## config.mk

```make
export PLATFORM = ihp-sg13g2
export DESIGN_NAME = bcd2bin_seq
export DESIGN_NICKNAME = d
export VERILOG_FILES = /design/src/rtl/bcd2bin_seq.sv
export SDC_FILE = /design/constraint.sdc
export NUM_CORES = 1
export LEC_CHECK = 0
export BUFFER_PORTS_ARGS = -buffer_cell sg13g2_buf_2
export CAP_MARGIN = 0
export CORE_MARGIN = 20
export CORE_UTILIZATION = 51
export CTS_CLUSTER_DIAMETER = 40
export DETAILED_ROUTE_END_ITERATION = 8
export HOLD_SLACK_MARGIN = 0.15
export PLACE_DENSITY = 0.77
export RECOVER_POWER = 100
export REMOVE_ABC_BUFFERS = 1
export SLEW_MARGIN = 20
export SYNTH_ARGS = -nofsm -noshare
export SYNTH_HDL_FRONTEND = slang
export SYNTH_SLANG_ARGS = --single-unit
export TNS_END_PERCENT = 30
```

## constraint.sdc

```tcl
create_clock -name clk -period 0.9 [get_ports clk]
set_input_delay 0.045 -clock clk [delete_from_list [all_inputs] [get_ports clk]]
set_output_delay 0.045 -clock clk [all_outputs]
set_load 0.005 [all_outputs]
```

## src/rtl/bcd2bin_seq.sv

```systemverilog
// bcd2bin_seq: sequential BCD-to-binary converter using reverse double-dabble.
// One right shift per clock over {bcd_reg, bin_reg}, then any BCD nibble >= 8
// has 3 subtracted. BIN_W iterations produce the binary value in bin_reg.
// A capture containing a digit > 9 completes immediately with err=1, bin=0.
module bcd2bin_seq #(
    parameter int DIGITS = 3,
    parameter int BIN_W  = 10
) (
    input  logic                  clk,
    input  logic                  rst_n,
    input  logic                  start,
    input  logic [4*DIGITS-1:0]   bcd,
    output logic [BIN_W-1:0]      bin,
    output logic                  busy,
    output logic                  done,
    output logic                  err
);

    localparam int BCD_W = 4 * DIGITS;
    localparam int SR_W  = BCD_W + BIN_W;
    localparam int CNT_W = $clog2(BIN_W + 1);

    function automatic longint unsigned max_decimal();
        longint unsigned v;
        v = 1;
        for (int unsigned i = 0; i < DIGITS; i++) begin
            v = v * 10;
        end
        return v - 1;
    endfunction

    // The largest DIGITS-digit decimal value must fit in BIN_W bits.
    generate
        if (!(max_decimal() < (64'd1 << BIN_W))) begin : g_width_check
            $error("bcd2bin_seq: BIN_W=%0d too narrow for DIGITS=%0d", BIN_W, DIGITS);
        end
    endgenerate

    typedef enum logic {
        IDLE,
        CONV
    } state_t;

    state_t             state_q, state_d;
    logic [SR_W-1:0]    sr_q, sr_d;
    logic [CNT_W-1:0]   cnt_q, cnt_d;
    logic [BIN_W-1:0]   bin_q, bin_d;
    logic               err_q, err_d;
    logic               done_q, done_d;
    logic               bcd_bad;
    logic [SR_W-1:0]    sr_shift;
    logic [SR_W-1:0]    sr_adj;

    // Flag any input digit outside 0..9.
    always_comb begin
        bcd_bad = 1'b0;
        for (int unsigned i = 0; i < DIGITS; i++) begin
            if (bcd[4*i +: 4] > 4'd9) begin
                bcd_bad = 1'b1;
            end
        end
    end

    // One reverse double-dabble step: shift right, then correct each BCD nibble >= 8.
    always_comb begin
        sr_shift = sr_q >> 1;
        sr_adj   = sr_shift;
        for (int unsigned i = 0; i < DIGITS; i++) begin
            if (sr_shift[BIN_W + 4*i +: 4] >= 4'd8) begin
                sr_adj[BIN_W + 4*i +: 4] = sr_shift[BIN_W + 4*i +: 4] - 4'd3;
            end
        end
    end

    // Next-state and result logic for the IDLE/CONV controller.
    always_comb begin
        state_d = state_q;
        sr_d    = sr_q;
        cnt_d   = cnt_q;
        bin_d   = bin_q;
        err_d   = err_q;
        done_d  = 1'b0;
        case (state_q)
            IDLE: begin
                if (start) begin
                    if (bcd_bad) begin
                        bin_d  = '0;
                        err_d  = 1'b1;
                        done_d = 1'b1;
                    end else begin
                        sr_d    = {bcd, {BIN_W{1'b0}}};
                        cnt_d   = CNT_W'(BIN_W);
                        state_d = CONV;
                    end
                end
            end
            CONV: begin
                sr_d  = sr_adj;
                cnt_d = cnt_q - CNT_W'(1);
                if (cnt_q == CNT_W'(1)) begin
                    bin_d   = sr_adj[BIN_W-1:0];
                    err_d   = 1'b0;
                    done_d  = 1'b1;
                    state_d = IDLE;
                end
            end
            default: state_d = IDLE;
        endcase
    end

    // State and datapath registers with asynchronous active-low reset.
    always_ff @(posedge clk or negedge rst_n) begin
        if (!rst_n) begin
            state_q <= IDLE;
            sr_q    <= '0;
            cnt_q   <= '0;
            bin_q   <= '0;
            err_q   <= 1'b0;
            done_q  <= 1'b0;
        end else begin
            state_q <= state_d;
            sr_q    <= sr_d;
            cnt_q   <= cnt_d;
            bin_q   <= bin_d;
            err_q   <= err_d;
            done_q  <= done_d;
        end
    end

    assign bin  = bin_q;
    assign err  = err_q;
    assign done = done_q;
    assign busy = (state_q == CONV);

endmodule

```

==> results by group, run 1 <==
Worst setup path
  • WS Path Type: flip-flop to primary output
  • Cells on worst reg2reg path: 6
  • Reg-to-reg critical path startpoint: busy
  • FF-to-FF setup slack: -0.03 ns
  • Max stage delay on crit path: 0.19 ns
  • Worst Path Required: approximately 0.85 ns
  • Critical Path AT: about 0.9 ns
  • CP Cell Sequence: buf_1 > buf_2 > buf_2 > buf_2
  • R2r endpoint: sr_q[20]
  • Critical-path top delay cell: dfrbpq_2
  • CP max FO: 5
  • Most frequent CP cell: buf_2
  • Crit path launch: busy
  • CP Capture Type: primary output
  • Crit path launch type: flip-flop

Die
  • # rows: 20
  • Core area: between 6000 and 7000 um2
  • IO Count: 28
  • Die width: ~120 um
  • Taps Inserted: 0
  • Die H: between 100 and 150 um
  • Die ar.: 14,400 um2
  • Initial Util: between 50% and 60%

Drt
  • Routed wl Metal3: approximately 2.6 mm
  • Drt first-iter violations: 107
  • Detail Route Antenna Nets: 0
  • Final routed DRC violation total: 0
  • Via density: 6.01
  • Drt first pass iters: 4
  • Routed vias: between 1,500 and 2,000
  • Metal4 routed WL: roughly 150 um
  • Final wirelength: 6.25 mm
  • Routed Metal2 length: about 3.5 mm
  • Drt wl/cell: about 23 um

Synthesis
  • Post-Syn Area: about 3300 um2
  • Most used DFF post-synth: dfrbpq_1
  • Compound-Gate Fraction of Synth Area: approximately 16%
  • Xor and xnor area share after synthesis: between 3 and 4%
  • Yosys reg bits: 38
  • Syn Area/Cell: roughly 18 um2
  • Synth cell types: 23
  • Post-synthesis mux area share: under 10%
  • Mapped Cells: 182
  • Simple-gate area share of the yosys netlist: 17.6%
  • Seq/Total Area, Yosys: approximately 57%
  • Main combinational cell family by area after synthesis: simple AND/OR/NAND/NOR gates
  • Synth warn: 1

Final layout
  • Share of layout cells above drive strength 1: 16.7%
  • Area Growth Syn to Fin: 26.6%
  • Fin nets: between 200 and 300
  • Finished Cell Area: approximately 4100 um2
  • Most frequent cells in the layout: buf_1, dfrbpq_1, nand2_1
  • Max reg flops: 21
  • Commonest non-fill, non-tap cell in the layout: buf_1
  • Diodes inserted: 0

Placed design
  • Hpwl dp: between 4 and 5 mm
  • Port buffer count: 27
  • Placed Area: 3760 um2
  • Routability-driven placement congestion ratio: 0.517
  • Dpl ws: -0.139 ns

Global route
  • Total gr overflow: 0
  • Largest net degree at the start of global routing: 9
  • Initial antenna violation count: 0
  • First-pass GRT wire length: 10.2 mm
  • GR Util All Layers: between 6 and 7%
  • Number of global-route vias before repair: 1,659

Status
  • Outcome: finished with violations
  • Violated checks: negative setup slack

Worst hold path
  • Worst min-delay path class: input pin to flip-flop
  • Hold depth: 5
  • Min-Delay Endpoint: err
  • Min-delay src: start

STA
  • Rel. slew slack: 89.5%
  • Max Slew Vio Count: 0
  • Peak Freq: approximately 1.1 GHz
  • Setup TNS: -0.307 ns
  • Final Hold Viols: 0
  • Worst Max-Slew Pin Slew: ~0.26 ns
  • Crit path time final: between 0.9 and 1 ns
  • Number of setup violations in the final report: 14
  • Final setup margin: -0.0344 ns
  • RSZ-0062 raised after global routing: yes
  • Max-fanout violation count: 0
  • Final worst-path cycle share: 104%
  • Fin Clk Skew: roughly 0.0055 ns

Clocking
  • CTS tree: built
  • Clock-pin slew on the worst setup and hold paths: approximately 0.04 ns
  • Worst-skew pair later-pin latency: around 0.22 ns
  • Clk root buf: buf_4
  • Clk sinks: 38
  • H-tree depth: 3
  • Clock Path Buffers: 2
  • TritonCTS Buffers: 9

Power and ir drop
  • Leakage: roughly 150 nW
  • Power Dens Cells: 1460 nW/um2
  • VDD IR max: around 22 mV

Flow run
  • Max_cap viols: 0
## report_power, final
group	switching (mW)	total (mW)	internal (mW)
clock network	0.390	0.764	0.373
registers	0.307	3.60	3.30
logic	0.836	1.65	0.815
total	1.53	6.02	4.48
## critical path: cells and delay by family, from the launching register on
kind,cells,cell delay (ns)
DFF,1,0.19
buffers and inverters,4,0.49
## per-stage QoR
step	power [mW]	std cells	hold slack, ns	util (%)
after floorplan	4.50	171	0.142	-
after global placement	5.07	243	0.240	62.4
after detailed placement	5.21	243	0.243	62.4
after CTS	6.06	271	0.152	69.1
after global routing	6.35	270	0.189	68.6
final	6.02	270	0.169	68.6
## per-layer routing
metal | part of all wire [%] | vias up | track usage, %
Metal2 | 56 | 748 | 17.0
Metal1 | - | 833 | -
Metal4 | 2.3 | 0 | 0
Metal3 | 42 | 42 | 9.58
Metal5 | 0 | - | 0
## worst max path at each step
stage | cells past startpoint | slack, ns | end
CTS | 6 | -0.05 | bin[5]
global route | 4 | -0.11 | busy
floorplan | 4 | -0.65 | bin[0]
detailed placement | 7 | -0.14 | cnt_q[0]
global placement | 6 | -0.08 | sr_q[15]
finish | 4 | -0.03 | busy
## kinds of logic (layout without fill, tap and decap cells)
logic type,count (synthesis),in the layout
and+or+nand+nor,68,68
AOI/OAI and AO/OA,49,49
muxes,3,3
buffers and inverters,17,105
xor gates and xnor gates,7,7
DFF,38,38
## cell type report
class                      count  area [um2]
fill                         288        1890
sequential                    38        1870
multi-input combinational    127        1240
timing repair buffer          88         849
clock buffer                   9         131
inverter                       6        32.7
clock inverter                 2        10.9
## repair_timing
action | 4_1_cts | 5_1_grt
hold endpoints to repair | 18 | 0
hold buffers | 12 | 0
setup endpoints to repair | 15 | 24
setup buffers | 5 | 0
pin swaps | 1 | 2
gates resized for setup | 6 | 6
## synthesized netlist by cell type (all sizes together), types with 2 or more instances
cell    count  area share (%)
a221oi      2            0.89
nor2b       4             1.1
a21oi      10             2.8
o21ai      18             5.0
and2       12             3.3
nor4        2             1.0
mux2        3             1.7
nor2        7             1.6
nand3       6             1.7
a21o       10             3.9
nor3        6             1.7
buf        11             4.1
dfrbpq     38              57
xnor2       5             2.2
a22oi       9             3.0
xor2        2            0.89
inv         6             1.0
nand2      29             6.4
Note: power is estimated with default switching activity, not from simulation.
==> inputs of run 2 (changes only) <==
--- a/config.mk
+++ b/config.mk
@@ -16,4 +16,5 @@
 export RECOVER_POWER = 100
 export REMOVE_ABC_BUFFERS = 1
+export SKIP_LAST_GASP = 1
 export SLEW_MARGIN = 20
 export SYNTH_ARGS = -nofsm -noshare
==> constraint.sdc (replaced) <==
create_clock -name clk -period 0.9 [get_ports clk]
set_input_delay 0.135 -clock clk [delete_from_list [all_inputs] [get_ports clk]]
set_output_delay 0.135 -clock clk [all_outputs]
set_load 0.005 [all_outputs]
==> run 2 against run 1 <==
  * Utilization shrank 0.87 points
  * Clock-buffer cell count is the same
  * Fmax grew 3.3%
  * Setup slack gained 0.030 ns
  * Total power shrank 0.21%
  * The flow still finishes with violations (negative setup slack)
  * Clock skew shrank 0.00090 ns
  * First-iteration DRC count shrank 32%
  * Global-route usage shrank 0.43 points
  * Cell area shrank 1.3%
  * Critical endpoint is now sr_q[13]
==> results by group, run 2 (synthesis gave the netlist of run 1 again) <==
Status
  • Outcome: finished with violations (unchanged)
  • Violated checks: negative setup slack (unchanged)

Global route
  • Initial antenna violation count: 0 (unchanged)
  • Number of global-route vias before repair: 1,515 (was 1,659)
  • Total gr overflow: 0 (unchanged)
  • GR Util All Layers: 5.99% (was 6.41%)
  • Largest net degree at the start of global routing: 9 (unchanged)
  • First-pass GRT wire length: 9.33 mm (was 10.2 mm)

Die
  • Core area: 6020 um2 (unchanged)
  • Die H: 120 um (unchanged)
  • Taps Inserted: 0 (unchanged)
  • Initial Util: 54.2% (unchanged)
  • IO Count: 28 (unchanged)
  • Die ar.: 14,400 um2 (unchanged)
  • Die width: 120 um (unchanged)
  • # rows: 20 (unchanged)

Power and ir drop
  • VDD IR max: 11.7 mV (was 22.5 mV)
  • Comb pwr share: 27.9% (was 27.4%)
  • Power Dens Cells: 1470 nW/um2 (was 1460 nW/um2)
  • Flop pwr share: 59.8% (was 59.9%)
  • Int Power: 4.52 mW (was 4.48 mW)
  • Sw Pwr: 1.48 mW (was 1.53 mW)
  • Pwr Total: 6.00 mW (was 6.02 mW)
  • Sw frac: 24.7% (was 25.5%)
  • Leakage: 149 nW (was 145 nW)
  • Clk pwr share: 12.4% (was 12.7%)

Final layout
  • Filler Cells Inserted: 297 (was 288)
  • Commonest non-fill, non-tap cell in the layout: buf_1 (unchanged)
  • Final Core Density: 67.7% (was 68.6%)
  • Area Growth Syn to Fin: 24.9% (was 26.6%)
  • Most frequent cells in the layout: buf_1, dfrbpq_1, nand2_1 (unchanged)
  • Max reg flops: 21 (unchanged)
  • Diodes inserted: 0 (unchanged)
  • Fin nets: 276 (was 285)
  • Share of layout cells above drive strength 1: 18.0% (was 16.7%)

STA
  • Final worst-path cycle share: 100% (was 104%)
  • Final Hold Viols: 0 (unchanged)
  • Fin Clk Skew: 0.00457 ns (was 0.00547 ns)
  • Max Slew Vio Count: 0 (unchanged)
  • Final setup margin: -0.00448 ns (was -0.0344 ns)
  • Rel. slew slack: 91.7% (was 89.5%)
  • Crit path time final: 0.904 ns (was 0.934 ns)
  • Number of setup violations in the final report: 2 (was 14)
  • Max-fanout violation count: 0 (unchanged)
  • RSZ-0062 raised after global routing: yes (unchanged)
  • Worst Max-Slew Pin Slew: 0.209 ns (was 0.262 ns)
  • Peak Freq: 1.11 GHz (was 1.07 GHz)

Worst setup path
  • Crit path launch type: flip-flop (unchanged)
  • Max stage delay on crit path: 0.19 ns (about the same)
  • FF-to-FF setup slack: -0.004 ns (was -0.03 ns)
  • Family with the most delay on the worst path: buffers and inverters (unchanged)
  • CP Capture Type: flip-flop (was primary output)
  • Buf+Inv Stages, Crit Path: 3 (was 4)
  • Critical Path AT: 1.00 ns (was 0.89 ns)
  • Most frequent CP cell: buf_2 (unchanged)
  • Reg-to-reg critical path startpoint: busy (unchanged)
  • CP Cell Sequence: buf_2 > buf_4 > buf_2 > nor2_1 > a221oi_1 (was buf_1 > buf_2 > buf_2 > buf_2)
  • CP max FO: 8 (was 5)
  • R2r endpoint: sr_q[13] (was sr_q[20])
  • Worst Path Required: 0.99 ns (was 0.85 ns)
  • Cells on worst reg2reg path: 5 (was 6)
  • Critical-path top delay cell: dfrbpq_1 (was dfrbpq_2)
  • WS Path Type: flip-flop to flip-flop (was flip-flop to primary output)

Clocking
  • CTS tree: built (unchanged)
  • Clk root buf: buf_4 (unchanged)
  • Clock Path Buffers: 2 (unchanged)
  • Clk sinks: 38 (unchanged)
  • TritonCTS Buffers: 9 (unchanged)
  • Worst-skew pair later-pin latency: 0.22 ns (about the same)
  • H-tree depth: 3 (unchanged)
  • Clock-pin slew on the worst setup and hold paths: 0.04 ns (about the same)

Drt
  • Routed vias: 1,526 (was 1,623)
  • Detail Route Antenna Nets: 0 (unchanged)
  • Drt first pass iters: 4 (unchanged)
  • Routed Metal2 length: 3.26 mm (was 3.49 mm)
  • Max layer used: Metal4 (unchanged)
  • Drt wl/cell: 21.9 um (was 23.2 um)
  • Metal4 routed WL: 75 um (was 145 um)
  • Drt first-iter violations: 73 (was 107)
  • Final routed DRC violation total: 0 (unchanged)
  • Routed wl Metal3: 2.39 mm (was 2.61 mm)
  • Via density: 5.85 (was 6.01)
  • Final wirelength: 5.73 mm (was 6.25 mm)

Placed design
  • Routability-driven placement congestion ratio: 0.522 (was 0.517)
  • Hpwl dp: 4.49 mm (was 4.64 mm)
  • Port buffer count: 27 (unchanged)

Worst hold path
  • Min-delay src: bcd[3] (was start)
  • Min-Delay Endpoint: sr_q[13] (was err)
  • Worst min-delay path class: input pin to flip-flop (unchanged)
  • Hold depth: 4 (was 5)

Flow run
  • Max_cap viols: 0 (unchanged)
## run 2: cell count changes in the layout (fill, tap and decap cells not counted), moves of 3 or more
cell,delta
buf_4,+3
dlygate4sd3_1,-6
buf_2,-3
buf_8,+3
buf_1,-6
## run 2: final cells by class
cell class                 instances  area [um2]  share of cell area, %
clock buffer                       9         131                   3.20
clock inverter                     2        10.9                  0.267
inverter                           6        32.7                  0.800
multi-input combinational        127        1250                   30.6
sequential                        38        1860                   45.6
timing repair buffer              79         795                   19.5
## run 2: metal layers
layer   vias to the layer above  track usage [%]
Metal1                      816                -
Metal2                      692             16.5
Metal3                       18             8.50
Metal4                        0                0
Metal5                        -                0
## run 2: how the worst max path moves through the flow
stage | start | end | slack [ns] | cells after the start
after global routing | busy | sr_q[7] | -0.08 | 6
after global placement | bcd[6] | sr_q[14] | -0.13 | 7
after floorplan | busy | bin[0] | -0.65 | 4
after CTS | busy | sr_q[13] | -0.01 | 5
final | busy | sr_q[13] | -0.004 | 5
after detailed placement | bcd[6] | sr_q[3] | -0.18 | 7
## run 2: power by group through the flow
stage	Combinational, mW	Clock [mW]	Sequential, mW
after CTS	1.66	0.765	3.60
after global routing	1.84	0.834	3.65
final	1.67	0.742	3.59
after global placement	1.54	0	3.60
after floorplan	0.830	0	3.67
after detailed placement	1.63	0	3.63
## run 2: per-stage QoR
stage | instance area (um2) | worst slack, ns | std cells | hold WS [ns] | setup TNS [ns]
global route | 4080 | -0.0769 | 261 | 0.176 | -0.965
CTS | 4050 | -0.0105 | 259 | 0.159 | -0.0160
global placement | 3820 | -0.125 | 242 | 0.287 | -3.83
detailed placement | 3820 | -0.184 | 242 | 0.294 | -5.59
finish | 4080 | -0.00448 | 261 | 0.179 | -0.00838
floorplan | 3130 | -0.654 | 171 | 0.232 | -19.33
## run 2: tightest hold or removal path, delay by kind of cell
kind,cells,cell delay (ns)
compound gates,1,0.05
buf+inv,2,0.12
simple gates,1,0.04
## run 2: repair_timing
action                                  4_1_cts  5_1_grt
setup buffers                                 1        1
endpoints found under the hold margin         7        1
endpoints found under the setup margin       12       32
hold buffers                                  5        1
gates resized for setup                       2        7
==> inputs of run 3 (changes only) <==
==> constraint.sdc (replaced) <==
create_clock -name clk -period 0.9 [get_ports clk]
set_input_delay 0.045 -clock clk [delete_from_list [all_inputs] [get_ports clk]]
set_output_delay 0.045 -clock clk [all_outputs]
set_load 0.005 [all_outputs]
==> run 3 against run 2 <==
  * The flow still finishes with violations (negative setup slack)
  * Fmax fell by 3.8%
  * Setup slack got worse by 0.035 ns
  * Cell area rose by 1.2%
  * Largest cell class unchanged
  * First-iteration DRC count rose by 58%
  * Total power barely moved
  * Clock power rose by 2.8%
  * Clock-buffer cell count did not move
  * Via count rose by 5.6%
  * Flip-flop and latch count did not move
==> results by group, run 3 (synthesis gave the netlist of run 1 again) <==
Power and ir drop
  • Power Dens Cells: 1450 nW/um2 (was 1470 nW/um2)
  • Leakage: 146 nW (was 149 nW)
  • Int Power: 4.47 mW (was 4.52 mW)
  • Sw Pwr: 1.53 mW (was 1.48 mW)
  • Clk pwr share: 12.7% (was 12.4%)
  • VDD IR max: 17.6 mV (was 11.7 mV)
  • Flop pwr share: 60.0% (was 59.8%)
  • Sw frac: 25.4% (was 24.7%)
  • Comb pwr share: 27.3% (was 27.9%)

Die
  • Taps Inserted: 0 (unchanged)
  • IO Count: 28 (unchanged)
  • # rows: 20 (unchanged)
  • Die ar.: 14,400 um2 (unchanged)
  • Core area: 6020 um2 (unchanged)
  • Die width: 120 um (unchanged)
  • Die H: 120 um (unchanged)
  • Initial Util: 54.2% (unchanged)

Worst setup path
  • CP max FO: 8 (unchanged)
  • Critical-path top delay cell: buf_1 (was dfrbpq_1)
  • Critical Path AT: 1.01 ns (was 1.00 ns)
  • Buf+Inv Stages, Crit Path: 2 (was 3)
  • CP Cell Sequence: buf_1 > buf_1 > nor2_1 > a221oi_1 (was buf_2 > buf_4 > buf_2 > nor2_1 > a221oi_1)
  • Crit path launch type: flip-flop (unchanged)
  • Most frequent CP cell: buf_1 (was buf_2)
  • Worst Path Required: 0.98 ns (was 0.99 ns)
  • Family with the most delay on the worst path: buffers and inverters (unchanged)
  • WS Path Type: flip-flop to flip-flop (unchanged)
  • CP Capture Type: flip-flop (unchanged)
  • Max stage delay on crit path: 0.20 ns (was 0.19 ns)

Drt
  • Detail Route Antenna Nets: 0 (unchanged)
  • Drt first-iter violations: 115 (was 73)
  • Final wirelength: 6.22 mm (was 5.73 mm)
  • Final routed DRC violation total: 0 (unchanged)
  • Drt first pass iters: 4 (unchanged)
  • Routed vias: 1,612 (was 1,526)
  • Drt wl/cell: 23.0 um (was 21.9 um)
  • Via density: 5.97 (was 5.85)

Placed design
  • Routability-driven placement congestion ratio: 0.517 (was 0.522)
  • Dpl ws: -0.139 ns (was -0.184 ns)
  • Cells after DPL: 243 (was 242)
  • Hpwl dp: 4.64 mm (was 4.49 mm)
  • Port buffer count: 27 (unchanged)

Flow run
  • Max_cap viols: 0 (unchanged)

Global route
  • Most crowded layer after global routing: Metal2 (unchanged)
  • GR Util Metal2: 17.0% (was 16.5%)
  • First-pass GRT wire length: 10.2 mm (was 9.33 mm)
  • Largest net degree at the start of global routing: 9 (unchanged)
  • Grt Metal3 use: 9.58% (was 8.50%)
  • GR Metal4 Demand/Resource: 0% (unchanged)
  • Total gr overflow: 0 (unchanged)
  • Number of global-route vias before repair: 1,659 (was 1,515)
  • Initial antenna violation count: 0 (unchanged)
  • GR Util All Layers: 6.41% (was 5.99%)

STA
  • Final Hold Viols: 0 (unchanged)
  • Fin Clk Skew: 0.00561 ns (was 0.00457 ns)
  • Number of setup violations in the final report: 15 (was 2)
  • Final setup margin: -0.0398 ns (was -0.00448 ns)
  • Final worst-path cycle share: 104% (was 100%)
  • Max Slew Vio Count: 0 (unchanged)
  • Setup TNS: -0.285 ns (was -0.00838 ns)
  • Crit path time final: 0.940 ns (was 0.904 ns)
  • Max-fanout violation count: 0 (unchanged)
  • Rel. slew slack: 89.5% (was 91.7%)
  • RSZ-0062 raised after global routing: yes (unchanged)
  • Worst Max-Slew Pin Slew: 0.263 ns (was 0.209 ns)
  • Peak Freq: 1.06 GHz (was 1.11 GHz)
  • Worst hold margin: 0.170 ns (was 0.179 ns)

Final layout
  • Share of layout cells above drive strength 1: 15.6% (was 18.0%)
  • Sequential cell area: 1870 um2 (was 1860 um2)
  • Area of the multi-input gates: 1240 um2 (was 1250 um2)
  • Diodes inserted: 0 (unchanged)
  • Fin nets: 285 (was 276)
  • Final Core Density: 68.5% (was 67.7%)
  • Filler Cells Inserted: 286 (was 297)
  • Commonest non-fill, non-tap cell in the layout: buf_1 (unchanged)
  • Most frequent cells in the layout: buf_1, dfrbpq_1, nand2_1 (unchanged)
  • Area Growth Syn to Fin: 26.4% (was 24.9%)
  • Final instance count without filler cells: 270 (was 261)
  • Max reg flops: 21 (unchanged)

Clocking
  • CTS tree: built (unchanged)
  • Clk sinks: 38 (unchanged)
  • Clock-pin slew on the worst setup and hold paths: 0.04 ns (about the same)
  • H-tree depth: 3 (unchanged)
  • Clk root buf: buf_4 (unchanged)
  • Clock Path Buffers: 2 (unchanged)
  • TritonCTS Buffers: 9 (unchanged)
  • Worst-skew pair later-pin latency: 0.22 ns (about the same)

Status
  • Outcome: finished with violations (unchanged)
  • Violated checks: negative setup slack (unchanged)

Worst hold path
  • Worst min-delay path class: input pin to flip-flop (unchanged)
run 3: tightest hold or removal path: cells and delay by family:
| kind | cells | cell delay (ns) |
|---|---|---|
| buf+inv | 2 | 0.15 |
| compound gates | 1 | 0.04 |
| simple gates | 2 | 0.13 |
run 3: power groups by stage:
| stage | Sequential, mW | Combinational, mW | Clock, mW |
|---|---|---|---|
| after detailed placement | 3.63 | 1.59 | 0 |
| after floorplan | 3.67 | 0.830 | 0 |
| final | 3.60 | 1.64 | 0.763 |
| after CTS | 3.61 | 1.67 | 0.784 |
| after global routing | 3.66 | 1.83 | 0.850 |
| after global placement | 3.60 | 1.47 | 0 |
run 3: through the flow:
step / area (um2) / total power [mW]
floorplan: 3130 / 4.50
global placement: 3760 / 5.07
detailed placement: 3760 / 5.21
CTS: 4160 / 6.06
global route: 4130 / 6.34
finish: 4130 / 6.00
run 3: layer usage:
layer	share of wire, %	routed length [um]
Metal2	56	3470
Metal3	42	2610
Metal4	2.2	139
Metal5	0	0
run 3: final timing paths:
check	cells past startpoint	to	startpoint	slack, ns
max	4	sr_q[13]	busy	-0.04
max in group asynchronous	4	done	rst_n	0.03
min in group asynchronous	2	sr_q[16]	rst_n	0.41
min reg2reg	2	sr_q[1]	sr_q[1]	0.30
min	5	err	start	0.17
max reg2reg	4	sr_q[13]	busy	-0.04
run 3: area by class of cell:
class | count | share of cell area, %
repair buffers | 88 | 20.4
clock inverters | 2 | 0.264
flip-flops and latches | 38 | 45.2
clock buffers | 9 | 3.16
inverters | 6 | 0.791
multi-input cells | 127 | 30.2
run 3: repair_timing:
action | 4_1_cts | 5_1_grt
setup buffers | 5 | 0
hold buffers | 12 | 0
gates resized for setup | 5 | 4
pin swaps | 1 | 2
endpoints found under the setup margin | 15 | 25
endpoints found under the hold margin | 18 | 0
